### config.mk
export PLATFORM = asap7
export DESIGN_NAME = axi_slave_write_engine
export DESIGN_NICKNAME = d
export VERILOG_FILES = /design/src/rtl/axi_slave_write_engine.sv
export SDC_FILE = /design/constraint.sdc
export NUM_CORES = 1
export LEC_CHECK = 0
export BUFFER_PORTS_ARGS = -buffer_cell BUFx4_ASAP7_75t_R
export CAP_MARGIN = 40
export CORE_UTILIZATION = 29
export CORNER = WC
export CTS_CLUSTER_SIZE = 28
export DETAILED_ROUTE_END_ITERATION = 16
export GPL_ROUTABILITY_DRIVEN = 0
export PLACE_DENSITY = 0.52
export SKIP_CTS_REPAIR_TIMING = 1
export SKIP_LAST_GASP = 1
export SLEW_MARGIN = 15
export SYNTH_ARGS = -nofsm -noshare
export SYNTH_HDL_FRONTEND = slang
export SYNTH_SLANG_ARGS = --single-unit
export TNS_END_PERCENT = 100
### constraint.sdc
# times in ps, capacitances in fF
create_clock -name clk -period 1259 [get_ports clk]
set_input_delay 251.8 -clock clk [delete_from_list [all_inputs] [get_ports clk]]
set_output_delay 251.8 -clock clk [all_outputs]
set_load 2 [all_outputs]
### src/rtl/axi_slave_write_engine.sv
`default_nettype none
// ============================================================================
// Module : axi_slave_write_engine
// Brief  : AXI4 slave write path with AW queue, FIXED/INCR/WRAP burst
//          sequencing onto a backend write port, and OKAY/SLVERR responses.
// Rev    : 1.0
// ============================================================================
module axi_slave_write_engine #(
    parameter int unsigned  ADDR_W    = 32,
    parameter int unsigned  DATA_W    = 32,
    parameter int unsigned  ID_W      = 12,
    parameter int unsigned  AW_DEPTH  = 2,
    parameter logic [31:0]  MEM_BASE  = 32'h0,
    parameter logic [31:0]  MEM_BYTES = 32'h1000,
    localparam int unsigned STRB_W    = DATA_W / 8
) (
    input  logic              clk,
    input  logic              s_axi_aresetn,
    input  logic [ID_W-1:0]   s_axi_awid,
    input  logic [ADDR_W-1:0] s_axi_awaddr,
    input  logic [7:0]        s_axi_awlen,
    input  logic [2:0]        s_axi_awsize,
    input  logic [1:0]        s_axi_awburst,
    input  logic              s_axi_awvalid,
    output logic              s_axi_awready,
    input  logic [DATA_W-1:0] s_axi_wdata,
    input  logic [STRB_W-1:0] s_axi_wstrb,
    input  logic              s_axi_wlast,
    input  logic              s_axi_wvalid,
    output logic              s_axi_wready,
    output logic [ID_W-1:0]   s_axi_bid,
    output logic [1:0]        s_axi_bresp,
    output logic              s_axi_bvalid,
    input  logic              s_axi_bready,
    output logic              mem_wr_en,
    output logic [ADDR_W-1:0] mem_wr_addr,
    output logic [DATA_W-1:0] mem_wr_data,
    output logic [STRB_W-1:0] mem_wr_strb,
    input  logic              mem_wr_ready,
    output logic              tx_wactive,
    output logic              tx_bwait
);

    localparam int unsigned       c_ptr_w    = (AW_DEPTH > 1) ? $clog2(AW_DEPTH) : 1;
    localparam int unsigned       c_cnt_w    = c_ptr_w + 1;
    localparam logic [c_cnt_w-1:0] c_depth   = c_cnt_w'(AW_DEPTH);
    localparam logic [2:0]        c_max_size = 3'($clog2(STRB_W));
    localparam logic [ADDR_W-1:0] c_base     = ADDR_W'(MEM_BASE);
    localparam logic [ADDR_W-1:0] c_bytes    = ADDR_W'(MEM_BYTES);
    localparam logic [1:0]        c_fixed    = 2'b00;
    localparam logic [1:0]        c_incr     = 2'b01;
    localparam logic [1:0]        c_wrap     = 2'b10;

    typedef struct packed {
        logic [ID_W-1:0]   id;
        logic [ADDR_W-1:0] addr;
        logic [7:0]        len;
        logic [2:0]        size;
        logic [1:0]        burst;
    } aw_req_t;

    typedef enum logic [1:0] {
        S_IDLE = 2'd0,
        S_LOAD = 2'd1,
        S_DATA = 2'd2,
        S_RESP = 2'd3
    } state_t;

    aw_req_t              aw_mem_q [AW_DEPTH];
    logic [c_ptr_w-1:0]   wr_ptr_q, wr_ptr_d, rd_ptr_q, rd_ptr_d;
    logic [c_cnt_w-1:0]   count_q, count_d;
    logic                 awready_q, awready_d;

    state_t               state_q, state_d;
    logic [ID_W-1:0]      id_q, id_d;
    logic [ADDR_W-1:0]    addr_q, addr_d;
    logic [7:0]           len_q, len_d;
    logic [2:0]           size_q, size_d;
    logic [1:0]           burst_q, burst_d;
    logic [7:0]           beat_cnt_q, beat_cnt_d;
    logic                 err_q, err_d;

    logic                 aw_push, aw_pop;
    aw_req_t              aw_in, aw_head;
    logic [ADDR_W-1:0]    bytes, aligned, incr_addr, wrap_mask, next_addr;
    logic                 in_window, wready_int, beat, last_cnt, wr_en;

    always_comb begin
        aw_in    = '{id: s_axi_awid, addr: s_axi_awaddr, len: s_axi_awlen,
                     size: s_axi_awsize, burst: s_axi_awburst};
        aw_head  = aw_mem_q[rd_ptr_q];
        aw_push  = s_axi_awvalid & awready_q;
        aw_pop   = (state_q == S_IDLE) & (count_q != '0);
        wr_ptr_d = aw_push ? wr_ptr_q + c_ptr_w'(1) : wr_ptr_q;
        rd_ptr_d = aw_pop  ? rd_ptr_q + c_ptr_w'(1) : rd_ptr_q;
        count_d  = count_q + c_cnt_w'(aw_push) - c_cnt_w'(aw_pop);
        // Registered so awready stays low through reset and rises on the first edge after it.
        awready_d = (count_d != c_depth);
    end

    always_comb begin
        bytes     = {{(ADDR_W-1){1'b0}}, 1'b1} << size_q;
        aligned   = addr_q & ~(bytes - 1'b1);
        incr_addr = aligned + bytes;
        wrap_mask = ((ADDR_W'(len_q) + 1'b1) << size_q) - 1'b1;
        unique case (burst_q)
            c_fixed: next_addr = addr_q;
            c_incr:  next_addr = incr_addr;
            c_wrap:  next_addr = (addr_q & ~wrap_mask) | (incr_addr & wrap_mask);
            default: next_addr = addr_q;
        endcase
        in_window  = (addr_q >= c_base) && ((addr_q - c_base) < c_bytes);
        // An errored burst drains its W beats without waiting on the backend.
        wready_int = err_q | mem_wr_ready;
        beat       = (state_q == S_DATA) & s_axi_wvalid & wready_int;
        last_cnt   = (beat_cnt_q == len_q);
        wr_en      = beat & ~err_q & in_window;
    end

    always_comb begin
        state_d    = state_q;
        id_d       = id_q;
        addr_d     = addr_q;
        len_d      = len_q;
        size_d     = size_q;
        burst_d    = burst_q;
        beat_cnt_d = beat_cnt_q;
        err_d      = err_q;
        unique case (state_q)
            S_IDLE: begin
                if (aw_pop) begin
                    id_d       = aw_head.id;
                    addr_d     = aw_head.addr;
                    len_d      = aw_head.len;
                    size_d     = aw_head.size;
                    burst_d    = aw_head.burst;
                    beat_cnt_d = '0;
                    err_d      = 1'b0;
                    state_d    = S_LOAD;
                end
            end
            S_LOAD: begin
                err_d   = (burst_q == 2'b11) || (size_q > c_max_size) ||
                          ((burst_q == c_wrap) &&
                           !(len_q inside {8'd1, 8'd3, 8'd7, 8'd15}));
                state_d = S_DATA;
            end
            S_DATA: begin
                if (beat) begin
                    beat_cnt_d = beat_cnt_q + 8'd1;
                    addr_d     = next_addr;
                    if (!in_window || (s_axi_wlast != last_cnt)) begin
                        err_d = 1'b1;
                    end
                    if (s_axi_wlast || last_cnt) begin
                        state_d = S_RESP;
                    end
                end
            end
            S_RESP: begin
                if (s_axi_bready) begin
                    state_d = S_IDLE;
                end
            end
            default: state_d = S_IDLE;
        endcase
    end

    always_ff @(posedge clk) begin
        if (aw_push) begin
            aw_mem_q[wr_ptr_q] <= aw_in;
        end
    end

    always_ff @(posedge clk or negedge s_axi_aresetn) begin
        if (!s_axi_aresetn) begin
            wr_ptr_q   <= '0;
            rd_ptr_q   <= '0;
            count_q    <= '0;
            awready_q  <= 1'b0;
            state_q    <= S_IDLE;
            id_q       <= '0;
            addr_q     <= '0;
            len_q      <= '0;
            size_q     <= '0;
            burst_q    <= '0;
            beat_cnt_q <= '0;
            err_q      <= 1'b0;
        end else begin
            wr_ptr_q   <= wr_ptr_d;
            rd_ptr_q   <= rd_ptr_d;
            count_q    <= count_d;
            awready_q  <= awready_d;
            state_q    <= state_d;
            id_q       <= id_d;
            addr_q     <= addr_d;
            len_q      <= len_d;
            size_q     <= size_d;
            burst_q    <= burst_d;
            beat_cnt_q <= beat_cnt_d;
            err_q      <= err_d;
        end
    end

    assign s_axi_awready = awready_q;
    assign s_axi_wready  = (state_q == S_DATA) & wready_int;
    assign s_axi_bvalid  = (state_q == S_RESP);
    assign s_axi_bid     = (state_q == S_RESP) ? id_q : '0;
    assign s_axi_bresp   = ((state_q == S_RESP) && err_q) ? 2'b10 : 2'b00;
    assign mem_wr_en     = wr_en;
    assign mem_wr_addr   = (state_q == S_DATA) ? addr_q : '0;
    assign mem_wr_data   = (state_q == S_DATA) ? s_axi_wdata : '0;
    assign mem_wr_strb   = (state_q == S_DATA) ? s_axi_wstrb : '0;
    assign tx_wactive    = (state_q == S_DATA);
    assign tx_bwait      = (state_q == S_RESP);

endmodule
`default_nettype wire

==> results of run 1 <==
## per-layer routing
layer | global-route usage (%) | routed length [microns] | vias up
M7 | 0 | 0 | -
M5 | 1.86 | 108 | 0
M4 | 3.05 | 427 | 89
M3 | 13.9 | 1850 | 657
M1 | - | - | 4684
M6 | 0 | 0 | 0
M2 | 18.2 | 1750 | 6696
## registers in the layout, summed over array words and instances, names as in the netlist
| signal | flops |
|---|---|
| addr_q | 32 |
| aw_mem_q | 114 |
| beat_cnt_q | 8 |
| burst_q | 2 |
| count_q | 2 |
| err_q | 1 |
| id_q | 12 |
| len_q | 8 |
| rd_ptr_q | 1 |
| s_axi_awready | 1 |
| size_q | 3 |
| state_q | 2 |
| wr_ptr_q | 1 |
## power by group through the flow
stage | logic [mW] | clock network (mW) | registers, mW
6_report | 0.582 | 0.164 | 0.318
5_1_grt | 0.613 | 0.171 | 0.323
4_1_cts | 0.585 | 0.167 | 0.318
3_5_place_dp | 0.584 | 0 | 0.322
3_3_place_gp | 0.582 | 0 | 0.321
2_1_floorplan | 0.492 | 0 | 0.303
## through the flow
step / cell area, sq um / total power [mW]
finish: 192 / 1.06
global placement: 182 / 0.904
global route: 192 / 1.11
floorplan: 165 / 0.796
detailed placement: 182 / 0.906
CTS: 192 / 1.07
## path summary, 6_finish.rpt
| path | endpoint | slack [ps] | depth (start not counted) |
|---|---|---|---|
| worst max-delay path | tx_wactive | 328 | 5 |
| worst min-delay path | beat_cnt_q[7]$_DFFE_PN0P_ | 95 | 1 |
| worst max register to register | addr_q[21]$_DFFE_PN0P_ | 440 | 10 |
| worst min register to register | beat_cnt_q[7]$_DFFE_PN0P_ | 95 | 1 |
| max in group asynchronous | id_q[6]$_DFFE_PN0P_ | 880 | 2 |
| min in group asynchronous | addr_q[22]$_DFFE_PN0P_ | 180 | 1 |
## cells in the mapped netlist (2+ instances only)
library cell / n
AND2x2: 94
AND3x1: 79
AND4x1: 16
AND5x1: 5
AO211x2: 3
AO21x1: 200
AO221x1: 12
AO22x1: 3
AO22x2: 2
AO32x1: 10
AO33x2: 2
AOI211x1: 11
AOI21x1: 14
AOI22x1: 5
BUFx2: 95
BUFx3: 3
BUFx6f: 4
DFFASRHQNx1: 73
DFFHQNx1: 114
INVx1: 102
NAND2x1: 78
NAND3x1: 4
NOR2x1: 107
NOR3x1: 2
OA211x2: 46
OA21x2: 38
OA31x2: 2
OA33x2: 2
OAI21x1: 25
OAI22x1: 4
OR2x2: 17
OR3x1: 38
OR4x1: 17
OR5x1: 6
XNOR2x1: 2
XNOR2x2: 23
XOR2x2: 9
## cell usage in the layout, fill, tap and decap left out, types with 6 or more instances in the layout
master       Yosys  layout
AO21x1         200     200
BUFx4            0     186
DFFHQNx1       114     114
NOR2x1         107     107
INVx1          102     100
AND2x2          94      94
AND3x1          79      79
NAND2x1         78      78
DFFASRHQNx1     73      73
TIEHIx1          1      73
OA211x2         46      46
OR3x1           38      38
OA21x2          38      38
OAI21x1         25      25
XNOR2x2         23      23
OR2x2           17      17
OR4x1           17      17
AND4x1          16      16
BUFx16f          0      16
BUFx2           95      15
AOI21x1         14      14
AO221x1         12      12
AOI211x1        11      11
AO32x1          10      10
XOR2x2           9       9
OR5x1            6       6
## kinds of logic (layout without fill, tap and decap cells)
logic type / after synthesis / after routing / synth area share [%]
AND/OR/NAND/NOR: 464 / 464 / 26.0
flip-flops: 187 / 187 / 37.7
AO/OA/AOI/OAI: 383 / 383 / 25.2
buffers and inverters: 204 / 339 / 7.58
other: 2 / 74 / 0.0542
XOR/XNOR: 34 / 34 / 3.40
## cell type report
| class | instances | area (sq um) |
|---|---|---|
| Clock buffer | 22 | 7.03 |
| Clock inverter | 10 | 2.46 |
| Fill cell | 2686 | 361 |
| Inverter | 102 | 4.52 |
| Multi-Input combinational cell | 881 | 88.2 |
| Sequential cell | 187 | 60.9 |
| Tap cell | 174 | 5.07 |
| Tie cell | 74 | 3.24 |
| Timing Repair Buffer | 205 | 20.5 |
## critical path, stage by stage, from the launching register on
cell	delay, ps
DFFASRHQNx1	134
INVx2	90
NAND2x1	88
INVx1	91
BUFx2	91
BUFx4	64
==> flow_summary.yaml, run 1 <==
placed_design:
  dp.cells: 1623
  port_buffers: 186
  pre_cts_slack_ps: 451
  place_hpwl_mm: 2.98
detailed_routing:
  dr.pass1.iters: 4
  wl_per_cell_microns: 2.50
  vias: 12126
  routed_wirelength_mm: 4.13
  drcViolationCount: 0
  ant_nets: 0
  avgViaCountPerCell: 7.33
  first_iter_violations: 360
global_routing:
  grt_max_degree: 71
  grt_first_pass_wirelength_mm: 6.14
  grt_pass1_vias: 10782
  gr-total-overflow: 0
  grt_usage_pct: 7.53
synth:
  ys_ff_latch: 187
  yosysWarnings: 1
  netlist_area_sq_um: 161
  synth_top_area_share_pct: 20.6
  synthArstFlopShare_pct: 39.0
  synth_flop_cell: "DFFHQNx1"
  syn_avg_cell_area_sq_um: 0.127
  synth_seq_area_share_pct: 37.7
  syn_inst: 1274
  yosys.area.top_type: "DFFHQNx1"
  yosys-top-cells-area: "DFFHQNx1, DFFASRHQNx1, AO21x1, NOR2x1, AND2x2"
  synth_cell_type_count: 44
cells_and_area:
  instances_no_fill: 1655
  final_util_pct: 34.7
  diodes: 0
  area_growth_pct: 18.9
  drive_gt1_share_pct: 32.5
  nets: 1568
power_and_ir_drop:
  combPwrFrac_pct: 54.7
  p_clk_share_pct: 15.4
  switching_share_pct: 39.0
  p_int_mw: 0.648
  power_switching_mw: 0.415
  ir_drop_mv: 1.96
  power_frac_seq_pct: 29.9
  power-per-cell-area_nw_per_um2: 5550
  leakagePower_nw: 2170
worst_hold_path:
  hp-start: "beat_cnt_q[7]$_DFFE_PN0P_"
  hold_path_class: "reg -> reg"
sta:
  hold_viol: 0
  worst_slack_ps: 328
  setup_viol: 0
  setup_tns_ps: 0
  fin_crit_sh_pct: 74.0
  clock_skew_ps: 10.7
  period_minus_slack_ps: 931
  drv_slew: 0
  relSlewSlack_pct: 20.0
  rsz0062_at_grt: "no"
  whs_ps: 95.3
  worst_pin_slew_ps: 256
  fmax_mhz: 1070
critical_path:
  startpoint: "state_q[1]$_DFFE_PN0P_"
  cp.arrival_ps: 679
  required_ps: 1007
  reg2reg_from: "size_q[0]$_DFFE_PN0P_"
  crit_path_end_kind: "output pin"
  worstSetupStartpointType: "flop"
  timing_worst_setup_path_type: "reg -> out"
  cp_max_fo: 23
clocking:
  cts_tree: "done"
  clockBufferDepth: 2
  cts-buffers-inserted: 17
  clkLatencyLatePin_ps: 118
  cts_sinks: 187
  clk_pin_slew_worst_paths_ps: 21
  htreeDepth: 4
  cts_root_buffer: "BUFx8"
floorplanning:
  rows: 87
  chipHeight_microns: 25.6
  io_pins: 188
  die_width_microns: 25.6
  coreArea_sq_um: 553
  die-area_sq_um: 655
  start_util_pct: 29.2
run_status:
  status: "complete, no violations"
flow_run:
  drv_cap: 0
(Power assumes the default switching activity.)
==> run 2, diff against run 1 <==
clock period = 887 ps   (was 1259 ps; I/O delays follow)
==> flow_summary.yaml, run 2 (synthesis gave the netlist of run 1 again) <==
worst_hold_path:
  hold_path_class: "in -> async"
floorplanning:
  rows: 87
  coreArea_sq_um: 553
  io_pins: 188
  die-area_sq_um: 655
  chipHeight_microns: 25.6
  die_width_microns: 25.6
  start_util_pct: 29.2
clocking:
  htreeDepth: 4
  cts_sinks: 187
  clk_pin_slew_worst_paths_ps: 21
  cts_root_buffer: "BUFx8"
  clkLatencyLatePin_ps: 121
  cts-buffers-inserted: 17
  clockBufferDepth: 2
  cts_tree: "done"
critical_path:
  cp.arrival_ps: 611
  crit_path_end_kind: "output pin"
  slowest_delay_ps: 132
  required_ps: 710
  cp_max_fo: 35
  crit_slowest_cell: "DFFASRHQNx1"
  timing_worst_setup_path_type: "reg -> out"
  worstSetupStartpointType: "flop"
  crit_chain: "INVx2 -> NAND2x1 -> BUFx5 -> NOR2x1 -> BUFx4"
global_routing:
  grt_first_pass_wirelength_mm: 6.29
  grt_usage_pct: 7.74
  grt_max_degree: 69
  grt_pass1_vias: 10987
  gr-total-overflow: 0
cells_and_area:
  drive_gt1_share_pct: 33.2
  final_cell_mix: "AO21x1, BUFx4, DFFHQNx1"
  diodes: 0
  layout_commonest_cell: "AO21x1"
  area_growth_pct: 19.9
  fillers: 2639
  reg_top3: "aw_mem_q: 114 flops, addr_q: 32 flops, id_q: 12 flops"
  nets: 1585
  largest_register_ffs: 114
  multi_input_area_sq_um: 88.2
  regMostFlops: "aw_mem_q"
  regArea_sq_um: 60.9
sta:
  worst_pin_slew_ps: 238
  fin_crit_sh_pct: 88.9
  setup_tns_ps: 0
  hold_viol: 0
  drv_slew: 0
  setup_viol: 0
  fmax_mhz: 1270
  period_minus_slack_ps: 788
  rsz0062_at_grt: "no"
  relSlewSlack_pct: 25.6
  clock_skew_ps: 14.7
  whs_ps: 57.0
power_and_ir_drop:
  p_clk_share_pct: 14.4
  ir_drop_mv: 2.15
  combPwrFrac_pct: 56.0
  power_switching_mw: 0.589
  p_int_mw: 0.923
  power-per-cell-area_nw_per_um2: 7830
  fin_total_pwr_mw: 1.52
  leakagePower_nw: 2220
  power_frac_seq_pct: 29.6
  switching_share_pct: 38.9
detailed_routing:
  avgViaCountPerCell: 7.32
  dr.pass1.iters: 4
  wl_per_cell_microns: 2.53
  routed_wirelength_mm: 4.23
  first_iter_violations: 355
  vias: 12244
  ant_nets: 0
  drcViolationCount: 0
placed_design:
  port_buffers: 186
  place_hpwl_mm: 3.04
run_status:
  status: "complete, no violations"
flow_run:
  drv_cap: 0
run 2: cell types whose count changed in the layout (fill, tap and decap cells not counted), moves of 2 or more:
cell          before  now
BUFx5              1    3
INVx6              3    0
INVx3              0    3
BUFx4f             0    4
BUFx12f            0    2
BUFx2             15   22
BUFx6f             0    2
CKINVDCx6p67       3    1
BUFx16f           16   20
run 2: layer usage:
layer | GRT usage (%) | vias to the layer above | wire, microns
M7 | 0 | - | 0
M6 | 0 | 0 | 0
M5 | 1.84 | 0 | 103
M4 | 2.90 | 103 | 412
M3 | 14.2 | 622 | 1870
M2 | 19.0 | 6801 | 1840
M1 | - | 4718 | -
run 2: per-stage QoR:
| step | setup slack (ps) | std cells | cell area, sq um | utilization (%) |
|---|---|---|---|---|
| 2_1_floorplan | 223 | 1346 | 165 | - |
| 3_3_place_gp | 126 | 1632 | 183 | 33.1 |
| 3_5_place_dp | 120 | 1632 | 183 | 33.1 |
| 4_1_cts | 97.1 | 1664 | 191 | 34.6 |
| 5_1_grt | 66.0 | 1672 | 194 | 35.0 |
| 6_report | 98.6 | 1672 | 194 | 35.0 |
run 2: cell type report:
class                           instances  area share, %
Tap cell                              174           2.62
Timing Repair Buffer                  222           12.1
Multi-Input combinational cell        881           45.6
Sequential cell                       187           31.5
Clock inverter                          8          0.731
Clock buffer                           24           3.53
Tie cell                               74           1.67
Inverter                              102           2.34
run 2: power by group through the flow:
stage / clock network [mW] / logic, mW / registers (mW)
2_1_floorplan: 0 / 0.699 / 0.430
3_3_place_gp: 0 / 0.836 / 0.454
3_5_place_dp: 0 / 0.838 / 0.454
4_1_cts: 0.220 / 0.840 / 0.449
5_1_grt: 0.227 / 0.893 / 0.455
6_report: 0.217 / 0.849 / 0.449
run 2: worst paths after layout:
path                                           start                        end  slack [ps]  cells after the start
setup reg to reg               size_q[0]$_DFFE_PN0P_     addr_q[10]$_DFFE_PN0P_         107                     11
min in group clk           beat_cnt_q[7]$_DFFE_PN0P_  beat_cnt_q[7]$_DFFE_PN0P_          92                      1
setup / recovery              state_q[1]$_DFFE_PN0P_            mem_wr_addr[11]          99                      5
max in group asynchronous              s_axi_aresetn       wr_ptr_q$_DFFE_PN0P_         617                      4
hold / removal                         s_axi_aresetn     addr_q[27]$_DFFE_PN0P_          57                      1
hold reg to reg            beat_cnt_q[7]$_DFFE_PN0P_  beat_cnt_q[7]$_DFFE_PN0P_          92                      1
run 2: worst max-delay path, delay by kind of cell (launching register included):
family / cells / cell delay, ps
flops: 1 / 132
buf+inv: 3 / 210
simple gates: 2 / 136
==> run 3, diff against run 2 <==
CTS_BUF_LIST = BUFx4_ASAP7_75t_R   (was unset)
==> flow_summary.yaml, run 3 (synthesis gave the netlist of run 1 again) <==
sta:
  hold_viol: 0
  fin_crit_sh_pct: 91.2
  fmax_mhz: 1240
  setup_tns_ps: 0
  setup_viol: 0
  relSlewSlack_pct: 25.2
  worst_slack_ps: 78.1
  drv_slew: 0
  period_minus_slack_ps: 809
  worst_pin_slew_ps: 239
  rsz0062_at_grt: "no"
  clock_skew_ps: 10.6
global_routing:
  gr-total-overflow: 0
  grt_pass1_vias: 10952
  grt_first_pass_wirelength_mm: 6.27
  grt_usage_pct: 7.70
  grt_max_degree: 69
clocking:
  clk_pin_slew_worst_paths_ps: 47
  cts_tree: "done"
  cts-buffers-inserted: 17
  htreeDepth: 4
  clockBufferDepth: 2
  cts_sinks: 187
  clkLatencyLatePin_ps: 122
  cts_root_buffer: "BUFx4"
power_and_ir_drop:
  power-per-cell-area_nw_per_um2: 7430
  ir_drop_mv: 2.04
  leakagePower_nw: 2100
cells_and_area:
  layout_commonest_cell: "BUFx4"
  diodes: 0
  nets: 1585
  drive_gt1_share_pct: 33.2
  fillers: 2662
  largest_register_ffs: 114
  reg_top3: "aw_mem_q: 114 flops, addr_q: 32 flops, id_q: 12 flops"
  area_growth_pct: 17.0
  regMostFlops: "aw_mem_q"
  final_cell_mix: "BUFx4, AO21x1, DFFHQNx1"
  final_util_pct: 34.2
floorplanning:
  start_util_pct: 29.2
  io_pins: 188
  rows: 87
  die_width_microns: 25.6
  die-area_sq_um: 655
  chipHeight_microns: 25.6
  coreArea_sq_um: 553
detailed_routing:
  avgViaCountPerCell: 7.27
  first_iter_violations: 359
  drcViolationCount: 0
  vias: 12163
  ant_nets: 0
  routed_wirelength_mm: 4.23
  wl_per_cell_microns: 2.53
  dr.pass1.iters: 4
critical_path:
  worstSetupStartpointType: "flop"
  required_ps: 710
  cp.arrival_ps: 632
  crit_path_end_kind: "output pin"
  cp_max_fo: 35
  rrSetupSlack_ps: 106
  timing_worst_setup_path_type: "reg -> out"
worst_hold_path:
  hold_path_class: "in -> async"
flow_run:
  drv_cap: 0
run_status:
  status: "complete, no violations"
placed_design:
  place_hpwl_mm: 3.04
  pre_cts_slack_ps: 120
  port_buffers: 186
-- run 3: area by class of cell --
class | instances | area [sq um] | share of cell area (%)
Clock inverter | 14 | 1.82 | 0.965
Sequential cell | 187 | 60.9 | 32.2
Timing Repair Buffer | 222 | 23.3 | 12.3
Multi-Input combinational cell | 881 | 88.2 | 46.7
Clock buffer | 18 | 1.84 | 0.972
Tap cell | 174 | 5.07 | 2.69
Inverter | 102 | 4.52 | 2.39
Tie cell | 74 | 3.24 | 1.71
-- run 3: per-layer routing --
metal | track usage (%) | routed length [microns]
M2 | 19.1 | 1840
M4 | 2.86 | 414
M7 | 0 | 0
M5 | 1.80 | 100
M3 | 14.1 | 1880
M6 | 0 | 0
-- run 3: per-stage QoR --
step	total power, mW	instance area [sq um]	instances	hold slack (ps)
after floorplan	1.13	165	1346	87.5
after global placement	1.29	183	1632	92.4
after detailed placement	1.29	183	1632	93.1
after CTS	1.40	187	1664	85.6
after global routing	1.46	189	1672	30.7
final	1.40	189	1672	46.7
-- run 3: power by group --
part | total (mW) | switching (mW) | internal, mW
logic | 0.850 | 0.420 | 0.428
clock network | 0.107 | 0.0724 | 0.0350
registers | 0.446 | 0.0858 | 0.359
-- run 3: worst paths after layout --
| check | from | to | depth (start not counted) |
|---|---|---|---|
| worst max register to register | size_q[0]$_DFFE_PN0P_ | addr_q[20]$_DFFE_PN0P_ | 10 |
| worst min register to register | beat_cnt_q[7]$_DFFE_PN0P_ | beat_cnt_q[7]$_DFFE_PN0P_ | 1 |
| min in group clk | beat_cnt_q[7]$_DFFE_PN0P_ | beat_cnt_q[7]$_DFFE_PN0P_ | 1 |
| worst min-delay path | s_axi_aresetn | addr_q[27]$_DFFE_PN0P_ | 1 |
| worst max-delay path | state_q[1]$_DFFE_PN0P_ | mem_wr_addr[11] | 5 |
| max in group asynchronous | s_axi_aresetn | id_q[6]$_DFFE_PN0P_ | 4 |
-- run 3: critical path, stage by stage (launching register included) --
cell	delay, ps
DFFASRHQNx1	140
INVx2	53
NAND2x1	85
BUFx5	101
NOR2x1	54
BUFx4	57
